The PDK used here is ASAP7 with modified .lib files: the timing, capacitance and power values were changed, while the .lef, .gds and wire RC files are unchanged. All results below are for the modified .lib, and differ from what the original PDK gives.

==> src/rtl/issue_unit_param_if.sv <==
// issue_unit_param_if: bundles the instruction-queue handshake, RS free maps,
// ROB/branch events and the registered issue bus of the issue unit.
// Latency: none (wires only). Backpressure: iq_ready from slave to master.
// Ports: master = instruction source / environment, slave = issue unit.
interface issue_unit_param_if #(
  parameter int ROB_W    = 3,
  parameter int ADD_RS   = 3,
  parameter int MULT_RS  = 2,
  parameter int LD_RS    = 3,
  parameter int ST_RS    = 2,
  parameter int RS_TAG_W = 4
);
  logic                iq_valid;
  logic [31:0]         iq_instr;
  logic                iq_ready;
  logic [ADD_RS-1:0]   rs_add_free;
  logic [MULT_RS-1:0]  rs_mult_free;
  logic [LD_RS-1:0]    rs_ld_free;
  logic [ST_RS-1:0]    rs_st_free;
  logic                rob_commit;
  logic                br_resolve;
  logic                issue_valid;
  logic [5:0]          issue_opcode;
  logic [4:0]          issue_src1;
  logic [4:0]          issue_src2;
  logic [4:0]          issue_dest;
  logic                issue_nodest;
  logic [RS_TAG_W-1:0] issue_rs_tag;
  logic [ROB_W-1:0]    issue_rob_tag;
  logic                rob_full;
  logic [ROB_W:0]      rob_count;

  modport master (
    output iq_valid, iq_instr, rs_add_free, rs_mult_free, rs_ld_free, rs_st_free,
           rob_commit, br_resolve,
    input  iq_ready, issue_valid, issue_opcode, issue_src1, issue_src2, issue_dest,
           issue_nodest, issue_rs_tag, issue_rob_tag, rob_full, rob_count
  );

  modport slave (
    input  iq_valid, iq_instr, rs_add_free, rs_mult_free, rs_ld_free, rs_st_free,
           rob_commit, br_resolve,
    output iq_ready, issue_valid, issue_opcode, issue_src1, issue_src2, issue_dest,
           issue_nodest, issue_rs_tag, issue_rob_tag, rob_full, rob_count
  );
endinterface

==> src/rtl/issue_unit_param.sv <==
// issue_unit_param: decodes one Alpha-subset instruction, picks a free RS entry, allocates a ROB tag.
// Latency: issue bus registered, valid one cycle after iq_valid & iq_ready.
// Backpressure: iq_ready drops when ROB full, class RS map empty, or a branch is unresolved.
// Ports: clk, reset (async, active-high); bus (slave) carries the IQ handshake, free maps,
// rob_commit/br_resolve events, the issue_* bus and rob_full/rob_count status.
module issue_unit_param #(
  parameter int ROB_DEPTH = 8,
  parameter int ROB_W     = 3,
  parameter int ADD_RS    = 3,
  parameter int MULT_RS   = 2,
  parameter int LD_RS     = 3,
  parameter int ST_RS     = 2,
  parameter int RS_TAG_W  = 4
) (
  input  logic               clk,
  input  logic               reset,
  issue_unit_param_if.slave  bus
);

  localparam logic [RS_TAG_W-1:0] MULT_BASE = RS_TAG_W'(ADD_RS);
  localparam logic [RS_TAG_W-1:0] LD_BASE   = RS_TAG_W'(ADD_RS + MULT_RS);
  localparam logic [RS_TAG_W-1:0] ST_BASE   = RS_TAG_W'(ADD_RS + MULT_RS + LD_RS);
  localparam logic [ROB_W:0]      FULL_CNT  = (ROB_W+1)'(ROB_DEPTH);

  typedef enum logic [2:0] {CLS_NOP, CLS_ADD, CLS_MULT, CLS_LD, CLS_ST} cls_e;
  typedef enum logic {S_RUN, S_BR_WAIT} state_e;

  state_e              state, next_state;
  cls_e                cls;
  logic                is_br;
  logic [4:0]          src1, src2, dest;
  logic                nodest;
  logic                avail;
  logic [RS_TAG_W-1:0] rs_tag;
  logic [RS_TAG_W-1:0] add_idx, mult_idx, ld_idx, st_idx;
  logic                run_ready;
  logic                fire, alloc, commit_ok;
  logic [ROB_W-1:0]    tail;
  logic [ROB_W:0]      rob_count;
  logic                rob_full;

  wire [5:0] op = bus.iq_instr[31:26];
  wire [4:0] ra = bus.iq_instr[25:21];
  wire [4:0] rb = bus.iq_instr[20:16];
  wire [4:0] rc = bus.iq_instr[4:0];
  // Function/literal bits are not needed by issue.
  wire unused_instr_bits = ^bus.iq_instr[15:5];

  // Class decode and operand routing.
  always_comb begin
    cls    = CLS_NOP;
    is_br  = 1'b0;
    src1   = '0;
    src2   = '0;
    dest   = '0;
    nodest = 1'b0;
    case (op)
      6'h10, 6'h11: begin cls = CLS_ADD;  src1 = ra; src2 = rb; dest = rc; end
      6'h13:        begin cls = CLS_MULT; src1 = ra; src2 = rb; dest = rc; end
      6'h29:        begin cls = CLS_LD;   src1 = rb; dest = ra; end
      6'h2D:        begin cls = CLS_ST;   src1 = ra; src2 = rb; nodest = 1'b1; end
      6'h39, 6'h3D: begin cls = CLS_ADD;  is_br = 1'b1; src1 = ra; nodest = 1'b1; end
      6'h1A:        begin cls = CLS_ADD;  is_br = 1'b1; src2 = rb; dest = ra; end
      6'h30, 6'h34: begin cls = CLS_ADD;  is_br = 1'b1; dest = ra; end
      default:      ;
    endcase
  end

  // Lowest-index free entry per class: scanning downward lets the lowest set bit win.
  always_comb begin
    add_idx  = '0;
    mult_idx = '0;
    ld_idx   = '0;
    st_idx   = '0;
    for (int i = ADD_RS-1; i >= 0; i--)  if (bus.rs_add_free[i])  add_idx  = RS_TAG_W'(i);
    for (int i = MULT_RS-1; i >= 0; i--) if (bus.rs_mult_free[i]) mult_idx = RS_TAG_W'(i);
    for (int i = LD_RS-1; i >= 0; i--)   if (bus.rs_ld_free[i])   ld_idx   = RS_TAG_W'(i);
    for (int i = ST_RS-1; i >= 0; i--)   if (bus.rs_st_free[i])   st_idx   = RS_TAG_W'(i);
  end

  // Global RS tag: class base + index + 1 so that tag 0 stays "no tag".
  always_comb begin
    avail  = 1'b0;
    rs_tag = '0;
    case (cls)
      CLS_ADD:  begin avail = |bus.rs_add_free;  rs_tag = add_idx + RS_TAG_W'(1); end
      CLS_MULT: begin avail = |bus.rs_mult_free; rs_tag = MULT_BASE + mult_idx + RS_TAG_W'(1); end
      CLS_LD:   begin avail = |bus.rs_ld_free;   rs_tag = LD_BASE + ld_idx + RS_TAG_W'(1); end
      CLS_ST:   begin avail = |bus.rs_st_free;   rs_tag = ST_BASE + st_idx + RS_TAG_W'(1); end
      default:  ;
    endcase
  end

  assign rob_full  = (rob_count == FULL_CNT);
  // NOPs are consumed unconditionally; they never touch the ROB or an RS.
  assign run_ready = (cls == CLS_NOP) | (~rob_full & avail);
  assign fire      = bus.iq_valid & (state == S_RUN) & run_ready;
  assign alloc     = fire & (cls != CLS_NOP);
  assign commit_ok = bus.rob_commit & (rob_count != '0);

  always_ff @(posedge clk or posedge reset) begin
    if (reset) state <= S_RUN;
    else       state <= next_state;
  end

  // br_resolve only matters while waiting; a resolve in RUN is dropped.
  always_comb begin
    next_state   = state;
    bus.iq_ready = 1'b0;
    case (state)
      S_RUN: begin
        bus.iq_ready = run_ready;
        if (bus.iq_valid && run_ready && is_br) next_state = S_BR_WAIT;
      end
      S_BR_WAIT: begin
        if (bus.br_resolve) next_state = S_RUN;
      end
      default: next_state = S_RUN;
    endcase
  end

  // ROB tail and occupancy; alloc+commit in one cycle cancel out.
  always_ff @(posedge clk or posedge reset) begin
    if (reset) begin
      tail      <= '0;
      rob_count <= '0;
    end else begin
      if (alloc) tail <= tail + ROB_W'(1);
      case ({alloc, commit_ok})
        2'b10:   rob_count <= rob_count + (ROB_W+1)'(1);
        2'b01:   rob_count <= rob_count - (ROB_W+1)'(1);
        default: ;
      endcase
    end
  end

  // Issue bus: valid pulses per allocation, fields hold between issues.
  always_ff @(posedge clk or posedge reset) begin
    if (reset) begin
      bus.issue_valid   <= 1'b0;
      bus.issue_opcode  <= '0;
      bus.issue_src1    <= '0;
      bus.issue_src2    <= '0;
      bus.issue_dest    <= '0;
      bus.issue_nodest  <= 1'b0;
      bus.issue_rs_tag  <= '0;
      bus.issue_rob_tag <= '0;
    end else begin
      bus.issue_valid <= alloc;
      if (alloc) begin
        bus.issue_opcode  <= op;
        bus.issue_src1    <= src1;
        bus.issue_src2    <= src2;
        bus.issue_dest    <= dest;
        bus.issue_nodest  <= nodest;
        bus.issue_rs_tag  <= rs_tag;
        bus.issue_rob_tag <= tail;
      end
    end
  end

  assign bus.rob_full  = rob_full;
  assign bus.rob_count = rob_count;

endmodule

==> src/flat_wrapper.sv <==
// flat-port wrapper written by rule: the top's interface ports become plain ports
module issue_unit_param_flat 
#(
  parameter int ROB_DEPTH = 8,
  parameter int ROB_W     = 3,
  parameter int ADD_RS    = 3,
  parameter int MULT_RS   = 2,
  parameter int LD_RS     = 3,
  parameter int ST_RS     = 2,
  parameter int RS_TAG_W  = 4
)
  (clk, reset, bus_iq_valid, bus_iq_instr, bus_rs_add_free, bus_rs_mult_free, bus_rs_ld_free, bus_rs_st_free, bus_rob_commit, bus_br_resolve, bus_iq_ready, bus_issue_valid, bus_issue_opcode, bus_issue_src1, bus_issue_src2, bus_issue_dest, bus_issue_nodest, bus_issue_rs_tag, bus_issue_rob_tag, bus_rob_full, bus_rob_count);
  issue_unit_param_if #(.ROB_W(ROB_W), .ADD_RS(ADD_RS), .MULT_RS(MULT_RS), .LD_RS(LD_RS), .ST_RS(ST_RS), .RS_TAG_W(RS_TAG_W)) bus_i ();
  input  logic clk;
  input  logic reset;
  input wire logic [$bits(bus_i.iq_valid)-1:0] bus_iq_valid;
  input wire logic [$bits(bus_i.iq_instr)-1:0] bus_iq_instr;
  input wire logic [$bits(bus_i.rs_add_free)-1:0] bus_rs_add_free;
  input wire logic [$bits(bus_i.rs_mult_free)-1:0] bus_rs_mult_free;
  input wire logic [$bits(bus_i.rs_ld_free)-1:0] bus_rs_ld_free;
  input wire logic [$bits(bus_i.rs_st_free)-1:0] bus_rs_st_free;
  input wire logic [$bits(bus_i.rob_commit)-1:0] bus_rob_commit;
  input wire logic [$bits(bus_i.br_resolve)-1:0] bus_br_resolve;
  output wire logic [$bits(bus_i.iq_ready)-1:0] bus_iq_ready;
  output wire logic [$bits(bus_i.issue_valid)-1:0] bus_issue_valid;
  output wire logic [$bits(bus_i.issue_opcode)-1:0] bus_issue_opcode;
  output wire logic [$bits(bus_i.issue_src1)-1:0] bus_issue_src1;
  output wire logic [$bits(bus_i.issue_src2)-1:0] bus_issue_src2;
  output wire logic [$bits(bus_i.issue_dest)-1:0] bus_issue_dest;
  output wire logic [$bits(bus_i.issue_nodest)-1:0] bus_issue_nodest;
  output wire logic [$bits(bus_i.issue_rs_tag)-1:0] bus_issue_rs_tag;
  output wire logic [$bits(bus_i.issue_rob_tag)-1:0] bus_issue_rob_tag;
  output wire logic [$bits(bus_i.rob_full)-1:0] bus_rob_full;
  output wire logic [$bits(bus_i.rob_count)-1:0] bus_rob_count;
  assign bus_i.iq_valid = bus_iq_valid;
  assign bus_i.iq_instr = bus_iq_instr;
  assign bus_i.rs_add_free = bus_rs_add_free;
  assign bus_i.rs_mult_free = bus_rs_mult_free;
  assign bus_i.rs_ld_free = bus_rs_ld_free;
  assign bus_i.rs_st_free = bus_rs_st_free;
  assign bus_i.rob_commit = bus_rob_commit;
  assign bus_i.br_resolve = bus_br_resolve;
  assign bus_iq_ready = bus_i.iq_ready;
  assign bus_issue_valid = bus_i.issue_valid;
  assign bus_issue_opcode = bus_i.issue_opcode;
  assign bus_issue_src1 = bus_i.issue_src1;
  assign bus_issue_src2 = bus_i.issue_src2;
  assign bus_issue_dest = bus_i.issue_dest;
  assign bus_issue_nodest = bus_i.issue_nodest;
  assign bus_issue_rs_tag = bus_i.issue_rs_tag;
  assign bus_issue_rob_tag = bus_i.issue_rob_tag;
  assign bus_rob_full = bus_i.rob_full;
  assign bus_rob_count = bus_i.rob_count;
  issue_unit_param #(.ROB_DEPTH(ROB_DEPTH), .ROB_W(ROB_W), .ADD_RS(ADD_RS), .MULT_RS(MULT_RS), .LD_RS(LD_RS), .ST_RS(ST_RS), .RS_TAG_W(RS_TAG_W)) u_core (.clk(clk), .reset(reset), .bus(bus_i));
endmodule
==> config.mk <==
export PLATFORM = asap7
export DESIGN_NAME = issue_unit_param_flat
export DESIGN_NICKNAME = d
export VERILOG_FILES = /design/src/rtl/issue_unit_param_if.sv /design/src/rtl/issue_unit_param.sv /design/src/flat_wrapper.sv
export SDC_FILE = /design/constraint.sdc
export NUM_CORES = 1
export LEC_CHECK = 0
export BC_NLDM_LIB_FILES = /design/modified/asap7sc7p5t_AO_RVT_FF_nldm_211120.lib /design/modified/asap7sc7p5t_INVBUF_RVT_FF_nldm_220122.lib /design/modified/asap7sc7p5t_OA_RVT_FF_nldm_211120.lib /design/modified/asap7sc7p5t_SIMPLE_RVT_FF_nldm_211120.lib /design/modified/asap7sc7p5t_SEQ_RVT_FF_nldm_220123.lib
export BUFFER_PORTS_ARGS = -buffer_cell BUFx2_ASAP7_75t_R
export CAP_MARGIN = 20
export CORE_MARGIN = 1.5
export CORE_UTILIZATION = 55
export CORNER = BC
export CTS_BUF_LIST = BUFx4_ASAP7_75t_R BUFx8_ASAP7_75t_R BUFx16f_ASAP7_75t_R
export DETAILED_ROUTE_END_ITERATION = 16
export GPL_TIMING_DRIVEN = 0
export PLACE_DENSITY_LB_ADDON = 0.05
export SYNTH_ARGS = -nofsm -noshare
export SYNTH_HDL_FRONTEND = slang
export SYNTH_SLANG_ARGS = --single-unit
==> constraint.sdc <==
# times in ps, capacitances in fF
create_clock -name clk -period 700 [get_ports clk]
set_input_delay 35 -clock clk [delete_from_list [all_inputs] [get_ports clk]]
set_output_delay 35 -clock clk [all_outputs]
set_load 5 [all_outputs]
==> asap7_excerpts/config.mk <==
# Excerpt of asap7/config.mk
# A value set with ?= is a default, which the design's own settings replace.
export DONT_USE_CELLS          = *x1p*_ASAP7* *xp*_ASAP7*
export DONT_USE_CELLS          += SDF* ICG*
export MIN_ROUTING_LAYER       ?= M2
export MIN_CLK_ROUTING_LAYER   ?= M4
export MAX_ROUTING_LAYER       ?= M7
==> asap7_excerpts/tech.lef <==
# Excerpt of asap7/lef/asap7_tech_1x_201209.lef
LAYER M1
  TYPE ROUTING ;
  DIRECTION VERTICAL ;
  PITCH 0.036 ;
  WIDTH 0.018 ;
END M1
LAYER M2
  TYPE ROUTING ;
  DIRECTION HORIZONTAL ;
  WIDTH 0.018 ;
  PITCH 0.045 0.036 ;
END M2
LAYER M3
  TYPE ROUTING ;
  DIRECTION VERTICAL ;
  PITCH 0.036 ;
  WIDTH 0.018 ;
END M3
LAYER M4
  TYPE ROUTING ;
  DIRECTION HORIZONTAL ;
  PITCH 0.048 ;
  WIDTH 0.024 ;
END M4
LAYER M5
  TYPE ROUTING ;
  DIRECTION VERTICAL ;
  PITCH 0.048 ;
  WIDTH 0.024 ;
END M5
LAYER M6
  TYPE ROUTING ;
  DIRECTION HORIZONTAL ;
  PITCH 0.064 ;
  WIDTH 0.032 ;
END M6
LAYER M7
  TYPE ROUTING ;
  DIRECTION VERTICAL ;
  PITCH 0.064 ;
  WIDTH 0.032 ;
  TYPE ROUTING ;
  DIRECTION VERTICAL ;
END M7
# Excerpt of asap7/lef/asap7sc7p5t_28_R_1x_220121a.lef
SITE asap7sc7p5t
  CLASS CORE ;
  SIZE 0.054 BY 0.270 ;
END asap7sc7p5t
==> asap7_excerpts/setRC.tcl <==
# Excerpt of asap7/setRC.tcl
# kohm/um and fF/um, for estimates until the routed wires are extracted.
set_layer_rc -layer M2 -resistance 4.62311E-02 -capacitance 1.84542E-01
set_layer_rc -layer M3 -resistance 3.63251E-02 -capacitance 1.53955E-01
set_layer_rc -layer M4 -resistance 2.03083E-02 -capacitance 1.89434E-01
set_layer_rc -layer M5 -resistance 1.93005E-02 -capacitance 1.71593E-01
set_layer_rc -layer M6 -resistance 1.18619E-02 -capacitance 1.76146E-01
set_layer_rc -layer M7 -resistance 1.25311E-02 -capacitance 1.47030E-01
set_wire_rc -signal -resistance 3.23151E-02 -capacitance 1.73323E-01
set_wire_rc -clock -resistance 5.13971E-02 -capacitance 1.44549E-01
==> asap7_excerpts/modified/cells.lib <==
/* modified .lib: these are not the original PDK's values */
/* An excerpt, not the whole library; the values are the modified ones that the flow read. It holds,
   for a selection of cell families, the type with the most total area after synthesis of the first
   run. It also covers part of the worst setup path after layout of the first run. Some of that
   path's arcs have their delay table, with only the index points near the path's slews and loads.
   Of an arc's conditions, only those that set its delay on the path are kept. Further tables are
   examples, with their first few index points only. All files have the units and conditions of the
   first. Everything else is left out. */
/* /design/modified/asap7sc7p5t_AO_RVT_FF_nldm_211120.lib (modified) */
library (asap7sc7p5t_AO_RVT_FF_nldm_211120) {
  delay_model : table_lookup;
  capacitive_load_unit (1,ff);
  leakage_power_unit : "1pW";
  time_unit : "1ps";
  voltage_unit : "1V";
  input_threshold_pct_fall : 50;
  input_threshold_pct_rise : 50;
  nom_voltage : 0.77;
  output_threshold_pct_fall : 50;
  output_threshold_pct_rise : 50;
  slew_lower_threshold_pct_fall : 10;
  slew_lower_threshold_pct_rise : 10;
  slew_upper_threshold_pct_fall : 90;
  slew_upper_threshold_pct_rise : 90;
  lu_table_template (delay_template_7x7_x1) {
    variable_1 : input_net_transition;
    variable_2 : total_output_net_capacitance;
  }
  cell (AO21x1_ASAP7_75t_R) {
    area : 0.08748;
    leakage_power () {
      value : 165.671;
    }
    pin (Y) {
      direction : output;
      function : "(A1 * A2) + (B)";
    }
    pin (A1) {
      direction : input;
      capacitance : 0.675809;
    }
    pin (A2) {
      direction : input;
      capacitance : 0.691249;
    }
    pin (B) {
      direction : input;
      capacitance : 0.691565;
    }
  }
  cell (AO22x2_ASAP7_75t_R) {
    area : 0.1458;
    pin (Y) {
      direction : output;
      function : "(A1 * A2) + (B1 * B2)";
      timing () {
        related_pin : "A2";
        timing_sense : positive_unate;
        timing_type : combinational;
        when : "(A1 * !B1 * B2)";
        cell_rise (delay_template_7x7_x1) {
          index_1 ("20, 40");
          index_2 ("2.88, 5.76, 11.52");
          values ( \
            "25.1925, 29.9647, 38.5189", \
            "29.9303, 34.7822, 43.404" \
          );
        }
      }
    }
    pin (A1) {
      direction : input;
      capacitance : 0.624247;
    }
    pin (A2) {
      direction : input;
      capacitance : 0.678463;
    }
    pin (B1) {
      direction : input;
      capacitance : 0.664225;
    }
    pin (B2) {
      direction : input;
      capacitance : 0.707155;
    }
  }
}
/* /design/modified/asap7sc7p5t_INVBUF_RVT_FF_nldm_220122.lib (modified) */
library (asap7sc7p5t_INVBUF_RVT_FF_nldm_211120) {
  lu_table_template (delay_template_7x7_x1) {
    variable_1 : input_net_transition;
    variable_2 : total_output_net_capacitance;
  }
  power_lut_template (power_template_7x7_x1) {
    variable_1 : input_transition_time;
    variable_2 : total_output_net_capacitance;
  }
  cell (BUFx6f_ASAP7_75t_R) {
    area : 0.1458;
    leakage_power () {
      value : 493.158;
    }
    pin (Y) {
      direction : output;
      function : "A";
      timing () {
        related_pin : "A";
        timing_sense : positive_unate;
        timing_type : combinational;
        cell_rise (delay_template_7x7_x1) {
          index_1 ("5, 10");
          index_2 ("2.88, 5.76, 11.52");
          values ( \
            "13.8627, 15.9691, 19.6116", \
            "15.8164, 17.9122, 21.5231" \
          );
        }
      }
    }
    pin (A) {
      direction : input;
      capacitance : 1.22651;
    }
  }
  cell (INVx1_ASAP7_75t_R) {
    area : 0.04374;
    leakage_power () {
      value : 71.1033;
    }
    pin (Y) {
      direction : output;
      function : "!A";
      timing () {
        related_pin : "A";
        timing_sense : negative_unate;
        timing_type : combinational;
        cell_rise (delay_template_7x7_x1) {
          index_1 ("5, 10, 20");
          index_2 ("0.72, 1.44, 2.88");
          values ( \
            "5.3025, 7.31871, 11.2668", \
            "6.81146, 9.03558, 12.9658", \
            "8.94693, 11.9012, 16.5565" \
          );
        }
      }
      internal_power () {
        related_pin : "A";
        rise_power (power_template_7x7_x1) {
          index_1 ("5, 10");
          index_2 ("0.72, 1.44");
          values ( \
            "0.227926, 0.234743", \
            "0.219454, 0.223557" \
          );
        }
      }
    }
    pin (A) {
      direction : input;
      capacitance : 0.499113;
    }
  }
}
/* /design/modified/asap7sc7p5t_OA_RVT_FF_nldm_211120.lib (modified) */
library (asap7sc7p5t_OA_RVT_FF_nldm_211120) {
  lu_table_template (delay_template_7x7_x1) {
    variable_1 : input_net_transition;
    variable_2 : total_output_net_capacitance;
  }
  power_lut_template (power_template_7x7_x1) {
    variable_1 : input_transition_time;
    variable_2 : total_output_net_capacitance;
  }
  cell (OA21x2_ASAP7_75t_R) {
    area : 0.10206;
    leakage_power () {
      value : 325.581;
    }
    pin (Y) {
      direction : output;
      function : "(A1 * B) + (A2 * B)";
      timing () {
        related_pin : "A1";
        timing_sense : positive_unate;
        timing_type : combinational;
        cell_rise (delay_template_7x7_x1) {
          index_1 ("5, 10, 20");
          index_2 ("1.44, 2.88");
          values ( \
            "15.4645, 17.9666", \
            "16.9095, 19.4122", \
            "19.68, 22.1569" \
          );
        }
      }
      internal_power () {
        related_pin : "B";
        when : "(!A1 * A2)";
        rise_power (power_template_7x7_x1) {
          index_1 ("5, 10, 20");
          index_2 ("1.44, 2.88, 5.76");
          values ( \
            "0.33165, 0.346998, 0.364101", \
            "0.322638, 0.336968, 0.35498", \
            "0.315373, 0.325628, 0.331944" \
          );
        }
      }
    }
    pin (A1) {
      direction : input;
      capacitance : 0.476135;
    }
    pin (A2) {
      direction : input;
      capacitance : 0.499337;
    }
    pin (B) {
      direction : input;
      capacitance : 0.489967;
    }
  }
}
/* /design/modified/asap7sc7p5t_SIMPLE_RVT_FF_nldm_211120.lib (modified) */
library (asap7sc7p5t_SIMPLE_RVT_FF_nldm_250407) {
  lu_table_template (delay_template_7x7) {
    variable_1 : input_net_transition;
    variable_2 : total_output_net_capacitance;
  }
  cell (AND2x2_ASAP7_75t_R) {
    area : 0.08748;
    cell_leakage_power : 180.037;
    leakage_power () {
      value : 180.037;
    }
    pin (Y) {
      direction : output;
      function : "(A * B)";
      timing () {
        related_pin : "A";
        timing_sense : positive_unate;
        timing_type : combinational;
        cell_fall (delay_template_7x7) {
          index_1 ("10, 20, 40");
          index_2 ("1.44, 2.88, 5.76");
          values ( \
            "19.1282, 21.7455, 26.1996", \
            "22.9862, 25.6048, 30.0637", \
            "29.0947, 31.8288, 36.3848" \
          );
        }
      }
    }
    pin (A) {
      direction : input;
      capacitance : 0.616424;
    }
    pin (B) {
      direction : input;
      capacitance : 0.628942;
    }
  }
  cell (FAx1_ASAP7_75t_R) {
    area : 0.20412;
    cell_leakage_power : 207.965;
    leakage_power () {
      value : 207.965;
    }
    pin (CON) {
      direction : output;
      function : "(!A * !B) + (!A * !CI) + (!B * !CI)";
      timing () {
        related_pin : "CI";
        timing_sense : negative_unate;
        timing_type : combinational;
        when : "(!A * B)";
        cell_rise (delay_template_7x7) {
          index_1 ("10, 20");
          index_2 ("1.44, 2.88, 5.76");
          values ( \
            "30.8443, 43.3503, 67.9221", \
            "35.8696, 48.3885, 73.05" \
          );
        }
      }
    }
    pin (SN) {
      direction : output;
      function : "(A * B * !CI) + (A * !B * CI) + (!A * B * CI) + (!A * !B * !CI)";
    }
    pin (A) {
      direction : input;
      capacitance : 2.02285;
    }
    pin (B) {
      direction : input;
      capacitance : 2.21956;
    }
    pin (CI) {
      direction : input;
      capacitance : 1.63478;
    }
  }
  cell (NAND2x1_ASAP7_75t_R) {
    area : 0.08748;
    cell_leakage_power : 159.19;
    leakage_power () {
      value : 159.19;
    }
    pin (Y) {
      direction : output;
      function : "(!A) + (!B)";
      timing () {
        related_pin : "A";
        timing_sense : negative_unate;
        timing_type : combinational;
        cell_rise (delay_template_7x7) {
          index_1 ("40, 80, 160");
          index_2 ("0.72, 1.44");
          values ( \
            "20.4507, 24.27", \
            "28.0576, 33.0673", \
            "39.5875, 46.2363" \
          );
        }
      }
    }
    pin (A) {
      direction : input;
      capacitance : 1.01424;
    }
    pin (B) {
      direction : input;
      capacitance : 1.01572;
    }
  }
  cell (NOR2x2_ASAP7_75t_R) {
    area : 0.1458;
    cell_leakage_power : 155.055;
    leakage_power () {
      value : 155.055;
    }
    pin (Y) {
      direction : output;
      function : "(!A * !B)";
      timing () {
        related_pin : "A";
        timing_sense : negative_unate;
        timing_type : combinational;
        cell_rise (delay_template_7x7) {
          index_1 ("5, 10, 20");
          index_2 ("1.44, 2.88, 5.76");
          values ( \
            "10.6543, 13.6623, 19.5357", \
            "12.5291, 15.6418, 21.5509", \
            "14.9501, 18.6734, 25.2313" \
          );
        }
      }
    }
    pin (A) {
      direction : input;
      capacitance : 2.10831;
    }
    pin (B) {
      direction : input;
      capacitance : 2.22658;
    }
  }
  cell (OR3x1_ASAP7_75t_R) {
    area : 0.08748;
    cell_leakage_power : 157.262;
    leakage_power () {
      value : 157.262;
    }
    pin (Y) {
      direction : output;
      function : "(A) + (B) + (C)";
      timing () {
        related_pin : "A";
        timing_sense : positive_unate;
        timing_type : combinational;
        cell_rise (delay_template_7x7) {
          index_1 ("5, 10");
          index_2 ("0.72, 1.44");
          values ( \
            "12.9812, 15.6859", \
            "14.8099, 17.518" \
          );
        }
      }
    }
    pin (A) {
      direction : input;
      capacitance : 0.719065;
    }
    pin (B) {
      direction : input;
      capacitance : 0.674506;
    }
    pin (C) {
      direction : input;
      capacitance : 0.710895;
    }
  }
  cell (TIEHIx1_ASAP7_75t_R) {
    area : 0.04374;
    cell_leakage_power : 2.12752;
    leakage_power () {
      value : 2.12752;
    }
    pin (H) {
      direction : output;
      function : "1";
    }
  }
  cell (XOR2x2_ASAP7_75t_R) {
    area : 0.16038;
    cell_leakage_power : 387.991;
    leakage_power () {
      value : 387.991;
    }
    pin (Y) {
      direction : output;
      function : "(A * !B) + (!A * B)";
      timing () {
        related_pin : "A";
        timing_sense : non_unate;
        timing_type : combinational;
        cell_rise (delay_template_7x7) {
          index_1 ("5, 10");
          index_2 ("1.44, 2.88");
          values ( \
            "23.7056, 26.3587", \
            "25.2114, 27.8687" \
          );
        }
      }
    }
    pin (A) {
      direction : input;
      capacitance : 0.756828;
    }
    pin (B) {
      direction : input;
      capacitance : 0.822122;
    }
  }
}
/* /design/modified/asap7sc7p5t_SEQ_RVT_FF_nldm_220123.lib (modified) */
library (asap7sc7p5t_SEQ_RVT_FF_nldm_220123) {
  lu_table_template (delay_template_7x7) {
    variable_1 : input_net_transition;
    variable_2 : total_output_net_capacitance;
  }
  power_lut_template (passive_power_template_7x1) {
    variable_1 : input_transition_time;
  }
  cell (DFFASRHQNx1_ASAP7_75t_R) {
    area : 0.37908;
    leakage_power () {
      value : 518.625;
    }
    pin (QN) {
      direction : output;
      function : "IQN";
      timing () {
        related_pin : "CLK";
        timing_sense : non_unate;
        timing_type : rising_edge;
        cell_fall (delay_template_7x7) {
          index_1 ("20, 40, 80");
          index_2 ("2.88, 5.76");
          values ( \
            "55.187, 65.5884", \
            "59.6556, 70.0654", \
            "65.6084, 76.0134" \
          );
        }
      }
    }
    pin (CLK) {
      direction : input;
      capacitance : 0.538373;
      internal_power () {
        when : "(!D * !RESETN * !SETN * !QN)";
        rise_power (passive_power_template_7x1) {
          index_1 ("5, 10, 20");
          values ( \
            "0.28767, 0.283508, 0.279476" \
          );
        }
      }
    }
    pin (D) {
      direction : input;
      capacitance : 0.667069;
    }
    pin (RESETN) {
      direction : input;
      capacitance : 0.859113;
    }
    pin (SETN) {
      direction : input;
      capacitance : 1.24597;
    }
    ff (IQN,IQNN) {
      clear : "!SETN";
      clocked_on : "CLK";
      next_state : "!D";
      preset : "!RESETN";
    }
  }
}
Results with the modified .lib:
# Cells and area after synthesis of the first run, for the excerpt's cell types
# synth_cells_by_type
lib_cell	count	area_um2
DFFASRHQNx1	38	14.405
OA21x2	31	3.164
INVx1	50	2.187
OR3x1	20	1.750
AO21x1	17	1.487
NAND2x1	12	1.050
BUFx6f	7	1.021
AND2x2	11	0.962
XOR2x2	2	0.321
NOR2x2	2	0.292
FAx1	1	0.204
AO22x2	1	0.146
TIEHIx1	1	0.044
types not in the excerpt (27)	91	10.585
total	284	37.616

# Cell delays on the worst setup path of the routed design of the first run
# Loads are pin plus wire capacitance. Wire resistance can move a delay away from a plain table lookup.
# layout_path_start
kind	flip-flop to flip-flop
launch_clk_at_ps	52.3
# layout_arcs
lib_cell	pins	edges	input_wire_delay_ps	in_slew_ps	load_cap_fF	arc_delay_ps	t_out_ps
DFFASRHQNx1	CLK -> QN	rise -> fall	0.0	22.9	5.32	64.4	116.7
AND3x1	C -> Y	fall -> fall	0.5	43.4	3.17	31.1	148.2
NAND2x1	B -> Y	fall -> rise	0.2	22.0	4.24	26.2	174.7
AND3x1	B -> Y	rise -> rise	1.1	40.9	2.27	32.0	207.8
AO22x2	A2 -> Y	rise -> rise	0.1	21.9	5.99	30.4	238.3
NAND2x2	A -> Y	rise -> fall	0.8	25.0	9.15	21.0	260.1
AND2x2	A -> Y	fall -> fall	0.4	34.3	1.70	27.8	288.3
FAx1	CI -> CON	fall -> rise	0.1	10.1	2.60	40.9	329.3
FAx1	CON -> SN	rise -> fall	0.0	75.8	1.75	39.0	368.3
NAND2x1	A -> Y	fall -> rise	0.1	63.5	0.86	25.8	394.3
AO21x1	B -> Y	rise -> rise	0.1	26.4	0.77	15.9	410.3
AND4x1	C -> Y	rise -> rise	0.1	8.8	0.96	26.4	436.7
# layout_capture
t_arrival_ps	436.8
t_required_ps	741.4
slack_ps	304.6

Results with the modified .lib:
==> summary by stage, run 1 <==
Logic synthesis
In the post-synthesis netlist, the biggest area contributors are DFFASRHQNx1_ASAP7_75t_R 38%, OA21x2_ASAP7_75t_R 8.4%, INVx1_ASAP7_75t_R 5.8%, OR3x1_ASAP7_75t_R 4.7%, AO21x1_ASAP7_75t_R 4.0%. The proportion of synthesized chip area in sequential cells is 0.3829. The area share of the leading cell type in the synthesized netlist is 0.3829. After synthesis the cells add up to 37.62 um2. The post-synthesis register bit count is 38. The top cell type by total area after synthesis is DFFASRHQNx1_ASAP7_75t_R. In this run, distinct cell masters in the synthesized netlist total 40. The count of synthesis-stage warnings from yosys is 1. The per-instance average area after synthesis is 0.1325 um2.

For this run, the leading register cell type out of synthesis is DFFASRHQNx1_ASAP7_75t_R. The cell count after synthesis is 284. The share of flip-flops with an asynchronous set or reset after synthesis is 1.000.

Layout
The final net count is 455. Fill cells in the final layout number 391. 0 antenna diodes ended up in the layout. The relative area change from synthesis to final layout is 26.94%.

The share of cells above drive strength 1 is 0.4093.

Drt
The via count normalized by instance count is about 6.7. After detailed routing, the total wire length is 863 um. The final routed DRC violation total is 0.

The detail route stage leaves a number of antenna-violating nets equal to 0. The vias after detailed routing is between 3k and 4k. After detailed routing, the average wire length per cell comes to ~1.8 um.

The first routing iteration left 84 violations. The pre-antenna-repair detailed-routing pass consisted of 3 iterations.

Setup path
The critical path data arrival time is around 440 ps. The setup path with the least slack is of type reg2reg. The critical path capture point type is a flip-flop.

The required time at the endpoint of the critical path is 741 ps. Along the worst path, the maximum fanout reaches 9. The setup check on the worst reg-to-reg path leaves a slack of roughly 300 ps. The cell depth of the worst flop-to-flop path is 10. The category of the worst setup path launch point is a flip-flop. The reg-to-reg startpoint is u_core.bus.rob_count[2]$_DFFE_PP0P_. The last element of the critical path is u_core.bus.rob_count[1]$_DFFE_PP0P_.

Tracing the worst setup path back leads to its startpoint at u_core.bus.rob_count[2]$_DFFE_PP0P_. The endpoint of the lowest-slack register-to-register path is u_core.bus.rob_count[1]$_DFFE_PP0P_.

Pwr
Across the VDD grid, the largest voltage drop is approximately 1.6 mV. In this run the power spent charging and discharging nets is 146.4 uW. The power share of the combinational group is 0.552.

In this run the power density over the cells is 7900 nW/um2. Power comes to 377.2 uW. Of the total power, registers draw 0.292. The share of total power dissipated in the clock network is 0.157. The switching power share of the total is 0.3880. Internal power comes to between 200 and 250 uW. The leakage power of the design is 0.05837 uW.

Clock network
The clock insertion delay at the later pin of the skew report is approximately 53 ps. The clock transition at the register clock pins on the worst setup and hold paths after CTS is 23 ps. The count of cells resized by post-cts repair is 0. The number of sinks handled by clock tree synthesis is 38. The H-tree level count is 2. The TritonCTS clock tree is done. The maximum number of buffers from clock root to sink is 2. The cell at the root of the clock tree is BUFx4_ASAP7_75t_R. Counting the buffers created by CTS gives 5.

Timing
The shortest period the worst path allows is 395.4 ps. The fraction of the cycle the final worst path needs is 0.5649. Based on the critical path, the design can be clocked at up to roughly 2500 MHz.

For the pin with the worst max-slew slack, the measured transition is 142.4 ps. The final worst hold slack is approximately 5.4 ps. The tightest slew margin relative to the limit is 0.5549. For the final database, setup skew stands at between 3 and 4 ps.

The number of endpoints with negative hold slack in the final report is 0. The number of pins with negative max-slew slack in the final report is 0. Setup violations remaining at the end of the flow were counted as 0. In the final timing run, aggregate negative setup slack is 0 ps. Setup repair after global routing left no endpoint under its margin.

Global routing
The number of global-route vias before repair is between 2k and 3k. The overflow left after global routing is 0. The total global-route track usage is 0.08545. Entering global routing, the biggest net connects 21 pins.

The global-route wire length before repair is 1398 um.

Floorplan
The die is 11.27 um tall. The initialized floorplan defines 30 standard-cell rows. The core footprint is 66.48 um2. For this configuration, the core starts out at a cell density of 0.5658. The horizontal extent of the die is 11.27 um. The total I/O pin count is 83.

The floorplan step defined a die boundary enclosing between 100 and 150 um2.

Placed design
The HPWL after detailed placement is 688.9 um. The count of port buffers added during placement is 68. The global placer's final weighted congestion is 0.5718.

Flow run
The reported max-cap violation count is 0.

Status
The flow ran to the end, and the final reports show no timing, DRC or antenna violations.

Min path
The class of the most critical hold timing path is in2reg.
==> placed cells by master, fill, tap and decap left out, drive strengths merged, types with 2 or more instances in the layout <==
cell type and count:
AND2 11, AND3 11, AND4 6, AND5 4, AO21 17, AO32 8
AOI21 9, AOI22 7, BUF 103, DFFASRHQN 38, INV 55, NAND2 13
NOR2 4, OA21 31, OA211 3, OA31 2, OAI21 5, OR2 3
OR3 20, OR4 8, TIEHI 38, XOR2 2
==> how the worst min path moves through the flow <==
stage | start | endpoint | slack, ps | depth (start not counted)
after detailed placement | u_core.bus.issue_nodest$_DFFE_PP0P_ | u_core.bus.issue_nodest$_DFFE_PP0P_ | 39 | 1
after CTS | bus_iq_instr[23] | u_core.bus.issue_dest[2]$_DFFE_PP0P_ | 0.1 | 3
after floorplan | u_core.bus.issue_nodest$_DFFE_PP0P_ | u_core.bus.issue_nodest$_DFFE_PP0P_ | 37 | 1
after global placement | u_core.bus.issue_nodest$_DFFE_PP0P_ | u_core.bus.issue_nodest$_DFFE_PP0P_ | 38 | 1
final | bus_br_resolve | u_core.state$_DFF_PP0_ | 5 | 3
after global routing | bus_br_resolve | u_core.state$_DFF_PP0_ | 3 | 3
==> cells by family (layout without fill, tap and decap cells) <==
family | Yosys count | after routing | synth area share
buffers and inverters | 71 | 158 | 0.1225
AOI/OAI and AO/OA | 88 | 88 | 0.2686
DFF | 38 | 38 | 0.3829
adders and majority gates | 1 | 1 | 0.005426
xor gates and xnor gates | 3 | 3 | 0.01279
other | 1 | 38 | 0.001163
and+or+nand+nor | 82 | 82 | 0.2066
==> layer usage <==
metal,global-route usage,vias up,routed length (um)
M1,-,1183,-
M2,0.1884,1669,307
M3,0.1718,220,428
M4,0.02537,46,82
M5,0.03121,0,45
M6,0,0,0
M7,0,-,0
==> worst max-delay path: stages, from the launching register on <==
cell	delay, ps
DFFASRHQNx1_ASAP7_75t_R	64
AND3x1_ASAP7_75t_R	31
NAND2x1_ASAP7_75t_R	26
AND3x1_ASAP7_75t_R	32
AO22x2_ASAP7_75t_R	30
NAND2x2_ASAP7_75t_R	21
AND2x2_ASAP7_75t_R	28
FAx1_ASAP7_75t_R	80
NAND2x1_ASAP7_75t_R	26
AO21x1_ASAP7_75t_R	16
AND4x1_ASAP7_75t_R	26
==> repair_timing <==
| item | in CTS | in global routing |
|---|---|---|
| endpoints found under the hold margin | 5 | 1 |
| hold buffers | 9 | 1 |
| setup endpoints to repair | 0 | 0 |
| setup buffers | 0 | 0 |
==> cells in the mapped netlist, types with 2 or more instances <==
cell                     number
OR2x2_ASAP7_75t_R             3
NAND2x1_ASAP7_75t_R          12
INVx1_ASAP7_75t_R            50
NOR2x1_ASAP7_75t_R            2
BUFx6f_ASAP7_75t_R            7
BUFx3_ASAP7_75t_R             4
XOR2x2_ASAP7_75t_R            2
DFFASRHQNx1_ASAP7_75t_R      38
AO21x1_ASAP7_75t_R           17
AOI21x1_ASAP7_75t_R           9
AND5x1_ASAP7_75t_R            4
OAI21x1_ASAP7_75t_R           5
AND4x1_ASAP7_75t_R            6
OA21x2_ASAP7_75t_R           31
OR3x1_ASAP7_75t_R            20
AOI22x1_ASAP7_75t_R           7
OA211x2_ASAP7_75t_R           3
OR4x1_ASAP7_75t_R             8
BUFx2_ASAP7_75t_R             6
OA31x2_ASAP7_75t_R            2
NOR2x2_ASAP7_75t_R            2
AND2x2_ASAP7_75t_R           11
AND3x1_ASAP7_75t_R           11
AO32x1_ASAP7_75t_R            8
==> power groups by stage <==
stage / sequential, uW / clock [uW] / combinational (uW)
2_1_floorplan: 110 / 0 / 153
3_3_place_gp: 112 / 0 / 204
3_5_place_dp: 112 / 0 / 207
4_1_cts: 110 / 59.2 / 209
5_1_grt: 112 / 61.7 / 216
6_report: 110 / 59.1 / 208
==> cell type report <==
type                    count  area [um2]  share of cell area
clock buffers               5      0.5103             0.01069
flip-flops and latches     38       14.41              0.3017
well taps                  60       1.750             0.03664
multi-input cells         174       18.56              0.3887
repair buffers             79       6.007              0.1258
inverters                  52       2.362             0.04947
tie cells                  38       1.662             0.03481
plain buffers              19       2.245             0.04702
clock inverters             3      0.2479            0.005191
==> flip-flops by register name, summed over array words and instances, names as in the netlist <==
signal                    cells
u_core.bus.issue_rs_tag       4
u_core.tail                   3
u_core.bus.issue_valid        1
u_core.bus.issue_dest         5
u_core.bus.issue_rob_tag      3
u_core.bus.issue_src2         5
u_core.bus.issue_nodest       1
u_core.bus.issue_opcode       6
u_core.bus.issue_src1         5
u_core.bus.rob_count          4
u_core.state                  1
==> metrics by stage <==
step / std cells / utilization / worst slack (ps) / instance area (um2)
after CTS: 467 / 0.7171 / 309.6 / 47.68
after global placement: 449 / 0.6910 / 301.3 / 45.94
after floorplan: 321 / - / 326.3 / 39.23
after global routing: 468 / 0.7182 / 291.3 / 47.75
after detailed placement: 450 / 0.6958 / 295.3 / 46.26
final: 468 / 0.7182 / 304.6 / 47.75
Note: power is estimated with default switching activity, not from simulation.
==> run 2, diff against run 1 <==
Settings changed: CORE_UTILIZATION 55 to 54.
Clock period 700 ps to 380 ps, I/O delays scaled along.
Results with the modified .lib:
==> summary by stage, run 2 (synthesized netlist as in run 1, its figures left out) <==
Setup path
The kind of critical path is reg2reg (unchanged). The critical path data arrival time was 403 ps (was 437 ps). The required time at the endpoint of the critical path came to 422 ps (was 741 ps). The category of the worst setup path launch point is a flip-flop (unchanged). The critical path capture point type is a flip-flop (unchanged). The largest fanout on the critical path is 7 (was 9).

Drt
The routed length per instance came to 1.878 um (was 1.844 um). The first-pass iteration count of the detailed router is 3 (unchanged). The first-iteration detailed-routing DRC count is 70 (was 84).

The via count normalized by instance count was 6.519 (was 6.662). The final routed DRC violation total came to 0 (unchanged). The sum of routed wire length over all layers came to 926 um (was 863 um). The vias after detailed routing is 3214 (was 3118).

The remaining antenna violation count is 0 (unchanged).

Layout
The relative area change from synthesis to final layout was 32.91% (was 26.94%). The number of fill cells in the layout is 352 (was 391). The final net count is 480 (was 455). The number of flip-flops in the largest register was 6 (unchanged). The share of cells above drive strength 1 is 0.4480 (was 0.4093). The non-filler instance count after layout is 493 (was 468).

The register ranked first by flip-flop count is u_core.bus.issue_opcode (unchanged). The most common cell after layout, fill and taps aside is BUFx2_ASAP7_75t_R (unchanged). The antenna cell count came to 0 (unchanged). Most frequent cells in the layout: 103 x BUFx2_ASAP7_75t_R, 50 x INVx1_ASAP7_75t_R, 38 x DFFASRHQNx1_ASAP7_75t_R, 38 x TIEHIx1_ASAP7_75t_R, 31 x OA21x2_ASAP7_75t_R (was 84 x BUFx2_ASAP7_75t_R, 50 x INVx1_ASAP7_75t_R, 38 x DFFASRHQNx1_ASAP7_75t_R, 38 x TIEHIx1_ASAP7_75t_R, 31 x OA21x2_ASAP7_75t_R).

Timing
The final setup skew was 2.937 ps (was 3.755 ps). The number of pins with negative max-slew slack in the final report is 0 (unchanged). Unrepaired setup endpoints after global routing: no (unchanged).

The worst-margin pin slew is 74.02 ps (was 142.4 ps). The final worst hold slack is 2.191 ps (was 5.363 ps). The tightest slew margin relative to the limit is 0.7687 (was 0.5549).

The number of endpoints with negative hold slack in the final report was 0 (unchanged). The top achievable clock speed came to 2772 MHz (was 2529 MHz). The fraction of the cycle the final worst path needs was 0.9493 (was 0.5649). The count of final setup violators is 0 (unchanged). The shortest period the worst path allows is 360.7 ps (was 395.4 ps).

Floorplan
The area enclosed by the die boundary is 128.7 um2 (was 127.0 um2). The core footprint is 67.36 um2 (was 66.48 um2). The horizontal extent of the die came to 11.35 um (was 11.27 um). The row count came to 30 (unchanged). The total I/O pin count is 83 (unchanged). The vertical die dimension was 11.35 um (was 11.27 um). The initial standard-cell utilization of the core is 0.5584 (was 0.5658).

Clock network
The clock transition at the register clock pins on the worst setup and hold paths after CTS was 24 ps (was 23 ps). The maximum number of buffers from clock root to sink is 2 (unchanged). The H-tree level count is 2 (unchanged). The TritonCTS clock tree is done (unchanged). The number of sinks handled by clock tree synthesis is 38 (unchanged). The total clock buffers created by CTS is 5 (unchanged). The cell at the root of the clock tree is BUFx4_ASAP7_75t_R (unchanged). The clock insertion delay at the later pin of the skew report came to 53 ps (about the same).

Global routing
The global-route wire length before repair was 1464 um (was 1398 um). The M3 demand-to-capacity share in global routing was 0.1906 (was 0.1718). The M2 routing resource usage after global routing is 0.1907 (was 0.1884). The most heavily used metal layer in global routing is M2 (unchanged). The global routing usage on M4 came to 0.02746 (was 0.02537). The number of global-route vias before repair is 2997 (was 2900).

The overflow left after global routing is 0 (unchanged). The total global-route track usage is 0.09008 (was 0.08545). The pin count of the biggest net entering global routing came to 21 (unchanged).

Placed design
The global placer's final weighted congestion came to 0.5745 (was 0.5718). The count of port buffers added during placement is 68 (unchanged). The HPWL after detailed placement is 711.8 um (was 688.9 um). The post-placement cell count came to 451 (was 450).

Min path
The class of the most critical hold timing path is in2reg (unchanged).

Pwr
The leakage power of the design is 0.06188 uW (was 0.05837 uW). The net switching component of the power was 283.8 uW (was 146.4 uW). The power share of the combinational group is 0.569 (was 0.552). The proportion of power drawn by the clock network is 0.158 (was 0.157).

The part of the total power dissipated in sequential elements was 0.273 (was 0.292). The internal power component was 460.2 uW (was 230.8 uW). The switching power share of the total is 0.3815 (was 0.3880). The peak supply drop was 3.248 mV (was 1.575 mV).

The power density normalized to cell area is 14880 nW/um2 (was 7900 nW/um2).

Status
Status: finished clean (unchanged).

Flow run
The reported max-cap violation count is 0 (unchanged).
==> run 2: cell count changes in the layout (fill, tap and decap cells not counted), sizes merged <==
cell	before	now
BUF	103	128
==> run 2: critical path: stages, from the launching register on <==
cell	delay, ps
DFFASRHQNx1_ASAP7_75t_R	45
BUFx3_ASAP7_75t_R	25
AND3x2_ASAP7_75t_R	23
NAND2x2_ASAP7_75t_R	18
AND3x1_ASAP7_75t_R	30
AO22x2_ASAP7_75t_R	31
NAND2x2_ASAP7_75t_R	15
AND2x2_ASAP7_75t_R	24
FAx1_ASAP7_75t_R	56
BUFx3_ASAP7_75t_R	27
NAND2x1_ASAP7_75t_R	12
AO21x1_ASAP7_75t_R	15
AND4x1_ASAP7_75t_R	26
==> run 2: routing by layer <==
metal,part of all wire,wire length (um)
M6,0,0
M2,0.34,314
M5,0.040,37
M3,0.52,479
M7,0,0
M4,0.10,95
==> run 2: area by class of cell <==
type | count | area [um2] | area share
clock inverters | 3 | 0.3353 | 0.006707
flip-flops and latches | 38 | 14.41 | 0.2881
repair buffers | 104 | 8.092 | 0.1619
plain buffers | 19 | 2.245 | 0.04491
clock buffers | 5 | 0.5103 | 0.01021
tie cells | 38 | 1.662 | 0.03325
well taps | 60 | 1.750 | 0.03500
multi-input cells | 174 | 18.63 | 0.3727
inverters | 52 | 2.362 | 0.04724
==> run 2: worst paths after layout <==
kind                                                          start                                 endpoint  slack (ps)  cells past startpoint
worst max register to register  u_core.bus.rob_count[0]$_DFFE_PP0P_      u_core.bus.rob_count[1]$_DFFE_PP0P_          19                     12
min in group asynchronous                                     reset  u_core.bus.issue_rob_tag[2]$_DFFE_PP0P_          13                      5
worst min-delay path                                 bus_br_resolve                   u_core.state$_DFF_PP0_           2                      4
worst min register to register  u_core.bus.issue_nodest$_DFFE_PP0P_      u_core.bus.issue_nodest$_DFFE_PP0P_          39                      1
worst max-delay path            u_core.bus.rob_count[0]$_DFFE_PP0P_      u_core.bus.rob_count[1]$_DFFE_PP0P_          19                     12
max in group asynchronous                                     reset                   u_core.state$_DFF_PP0_         322                      6
==> run 2: power groups by stage <==
stage / sequential (uW) / combinational, uW / clock (uW)
2_1_floorplan: 203 / 282 / 0
3_3_place_gp: 206 / 376 / 0
3_5_place_dp: 207 / 384 / 0
4_1_cts: 203 / 414 / 118
5_1_grt: 206 / 438 / 123
6_report: 203 / 424 / 118
==> run 2: metrics by stage <==
step                utilization  TNS [ps]  cell area [um2]  total power [uW]  worst slack [ps]
floorplan                     -         0            39.23             484.7             6.297
detailed placement       0.6907    -7.215            46.52             590.6            -7.215
CTS                      0.7372         0            49.66             734.9            0.4296
finish                   0.7422         0            49.99             744.1             19.26
global placement         0.6820    -3.595            45.94             582.5            -3.595
global route             0.7422         0            49.99             767.0             7.637
==> run 2: what timing repair did <==
action	in CTS	in global routing
setup buffers	2	3
resized for setup	0	2
endpoints found under the setup margin	1	1
endpoints found under the hold margin	31	0
hold buffers	29	0
pin swaps	1	1
==> run 3, diff against run 2 <==
Settings changed: CELL_PAD_IN_SITES_DETAIL_PLACEMENT from default to 1, CELL_PAD_IN_SITES_GLOBAL_PLACEMENT from default to 2, CORE_UTILIZATION 54 to 34.
Results with the modified .lib:
==> summary by stage, run 3 (synthesized netlist as in run 1, its figures left out) <==
Floorplan
The vertical die dimension is 13.52 um (was 11.35 um). The total I/O pin count came to 83 (unchanged). The row count is 38 (was 30). The initial standard-cell utilization of the core came to 0.3500 (was 0.5584). The horizontal extent of the die is 13.52 um (was 11.35 um). The area enclosed by the die boundary is 182.7 um2 (was 128.7 um2). The core footprint is 107.5 um2 (was 67.36 um2).

Clock network
The number of sinks handled by clock tree synthesis is 38 (unchanged). The clock transition at the register clock pins on the worst setup and hold paths after CTS was 21 ps (was 24 ps). The total clock buffers created by CTS is 5 (unchanged).

The H-tree level count is 2 (unchanged). The clock insertion delay at the later pin of the skew report is 52 ps (was 53 ps). The TritonCTS clock tree is done (unchanged). The cell at the root of the clock tree is BUFx4_ASAP7_75t_R (unchanged). The maximum number of buffers from clock root to sink came to 2 (unchanged).

Drt
The wire length on M3 was 496 um (was 479 um). The first-pass iteration count of the detailed router is 4 (was 3). The routed length per instance is 1.984 um (was 1.878 um). The vias after detailed routing is 3175 (was 3214).

The remaining antenna violation count is 0 (unchanged). The M4 wire length is 70 um (was 95 um). The via count normalized by instance count is 6.275 (was 6.519).

The final routed DRC violation total was 0 (unchanged). The sum of routed wire length over all layers is 1004 um (was 926 um). The first-iteration detailed-routing DRC count is 59 (was 70). The routed length on M2 is 393 um (was 314 um).

Global routing
The overflow left after global routing is 0 (unchanged). The global-route wire length before repair is 1613 um (was 1464 um). The pin count of the biggest net entering global routing is 20 (was 21). The total global-route track usage came to 0.06929 (was 0.09008). The number of global-route vias before repair is 3256 (was 2997).

Timing
The count of final setup violators is 0 (unchanged). The fraction of the cycle the final worst path needs came to 0.9338 (was 0.9493). The number of endpoints with negative hold slack in the final report came to 0 (unchanged). The top achievable clock speed is 2818 MHz (was 2772 MHz). The worst-margin pin slew is 75.69 ps (was 74.02 ps).

Unrepaired setup endpoints after global routing: no (unchanged). The shortest period the worst path allows is 354.8 ps (was 360.7 ps). The tightest slew margin relative to the limit is 0.7635 (was 0.7687). The final setup skew is 2.973 ps (was 2.937 ps). The number of pins with negative max-slew slack in the final report came to 0 (unchanged).

Pwr
The power share of the combinational group is 0.585 (was 0.569). The switching power share of the total is 0.3786 (was 0.3815). The internal power component is 447.0 uW (was 460.2 uW).

The part of the total power dissipated in sequential elements is 0.279 (was 0.273). The peak supply drop is 4.066 mV (was 3.248 mV). The power density normalized to cell area was 14370 nW/um2 (was 14880 nW/um2). The leakage power of the design was 0.06114 uW (was 0.06188 uW). The net switching component of the power is 272.4 uW (was 283.8 uW). The proportion of power drawn by the clock network is 0.137 (was 0.158).

Placed design
The HPWL after detailed placement is 790.7 um (was 711.8 um). The count of port buffers added during placement is 68 (unchanged). The global placer's final weighted congestion is 0.5114 (was 0.5745). The post-placement cell count is 467 (was 451).

Setup path
The critical path data arrival time is 395 ps (was 403 ps). The critical path capture point type is a flip-flop (unchanged). The category of the worst setup path launch point is a flip-flop (unchanged).

The largest fanout on the critical path is 7 (unchanged). The required time at the endpoint of the critical path is 420 ps (was 422 ps). The source of the critical timing path is u_core.bus.rob_count[0]$_DFFE_PP0P_ (unchanged). The reg-to-reg startpoint is u_core.bus.rob_count[0]$_DFFE_PP0P_ (unchanged). The kind of critical path was reg2reg (unchanged).

Layout
The share of cells above drive strength 1 is 0.4442 (was 0.4480). The non-filler instance count after layout is 506 (was 493). The most common cell after layout, fill and taps aside is BUFx2_ASAP7_75t_R (unchanged). The number of flip-flops in the largest register is 6 (unchanged). The antenna cell count is 0 (unchanged). Most frequent cells in the layout: 103 x BUFx2_ASAP7_75t_R, 50 x INVx1_ASAP7_75t_R, 38 x DFFASRHQNx1_ASAP7_75t_R, 38 x TIEHIx1_ASAP7_75t_R, 31 x OA21x2_ASAP7_75t_R (unchanged). The register ranked first by flip-flop count is u_core.bus.issue_opcode (unchanged). The final core utilization is 0.4658 (was 0.7422). The final net count was 479 (was 480). The relative area change from synthesis to final layout was 33.10% (was 32.91%).

Min path
The class of the most critical hold timing path is in2async (was in2reg).

Status
Status: finished clean (unchanged).

Flow run
The reported max-cap violation count was 0 (unchanged).
==> run 3: cell types whose count changed in the layout (fill, tap and decap cells not counted) <==
cell and change:
BUFx12_ASAP7_75t_R +1, BUFx12f_ASAP7_75t_R -1, BUFx3_ASAP7_75t_R -1, INVx2_ASAP7_75t_R +1, INVx5_ASAP7_75t_R -1, INVx6_ASAP7_75t_R -2
==> run 3: what timing repair did <==
item                       in CTS  in global routing
hold endpoints to repair       15                  0
hold buffers                   29                  0
setup endpoints to repair       1                  1
pin swaps                       1                  1
setup buffers                   3                  1
gates cloned                    0                  0
resized for setup               1                  1
==> run 3: layout make-up <==
cell class	count	area [um2]
flip-flops and latches	38	14.41
clock buffers	5	0.5103
tie cells	38	1.662
inverters	52	2.362
plain buffers	19	2.245
multi-input cells	174	18.63
clock inverters	1	0.05832
fillers	781	57.42
well taps	76	2.216
repair buffers	103	7.975
==> run 3: worst max-delay path: stages (launching register included) <==
cell	delay (ps)
DFFASRHQNx1_ASAP7_75t_R	44
BUFx3_ASAP7_75t_R	24
AND3x2_ASAP7_75t_R	23
NAND2x2_ASAP7_75t_R	17
AND3x1_ASAP7_75t_R	30
AO22x2_ASAP7_75t_R	31
NAND2x2_ASAP7_75t_R	12
AND2x2_ASAP7_75t_R	22
FAx1_ASAP7_75t_R	57
BUFx3_ASAP7_75t_R	26
NAND2x1_ASAP7_75t_R	12
AO21x1_ASAP7_75t_R	15
AND4x1_ASAP7_75t_R	26
==> run 3: power groups by stage <==
stage	logic (uW)	clock network (uW)	registers (uW)
after CTS	423	99.6	201
after detailed placement	385	0	207
after global placement	380	0	207
after floorplan	282	0	203
final	421	98.5	200
after global routing	438	104	203
==> run 3: final timing paths <==
kind / slack (ps) / cells after the start / to
worst max-delay path: 25 / 12 / u_core.bus.rob_count[1]$_DFFE_PP0P_
worst min-delay path: 2 / 4 / u_core.bus.issue_src2[2]$_DFFE_PP0P_
worst max register to register: 25 / 12 / u_core.bus.rob_count[1]$_DFFE_PP0P_
worst min register to register: 39 / 1 / u_core.bus.issue_nodest$_DFFE_PP0P_
max in group asynchronous: 321 / 5 / u_core.bus.issue_rs_tag[3]$_DFFE_PP0P_
min in group clk: 3 / 4 / u_core.state$_DFF_PP0_
==> run 3: metrics by stage <==
stage | hold WS, ps | setup WS (ps) | setup TNS [ps] | power [uW] | area (um2)
6_report | 2.410 | 25.17 | 0 | 719.5 | 50.07
3_3_place_gp | 38.84 | -8.424 | -8.424 | 586.2 | 46.41
2_1_floorplan | 21.41 | 6.297 | 0 | 484.7 | 39.23
5_1_grt | 1.349 | 9.544 | 0 | 745.2 | 50.07
3_5_place_dp | 28.38 | -13.19 | -13.19 | 592.2 | 46.96
4_1_cts | 1.667 | 1.671 | 0 | 722.9 | 49.97
==> run 3: per-layer routing <==
metal  share of wire  up-vias  global-route usage
M1                 -     1229                   -
M2              0.39     1743              0.1481
M3              0.49      153              0.1443
M4             0.070       50             0.02121
M5             0.044        0             0.02291
M6                 0        0                   0
M7                 0        -                   0
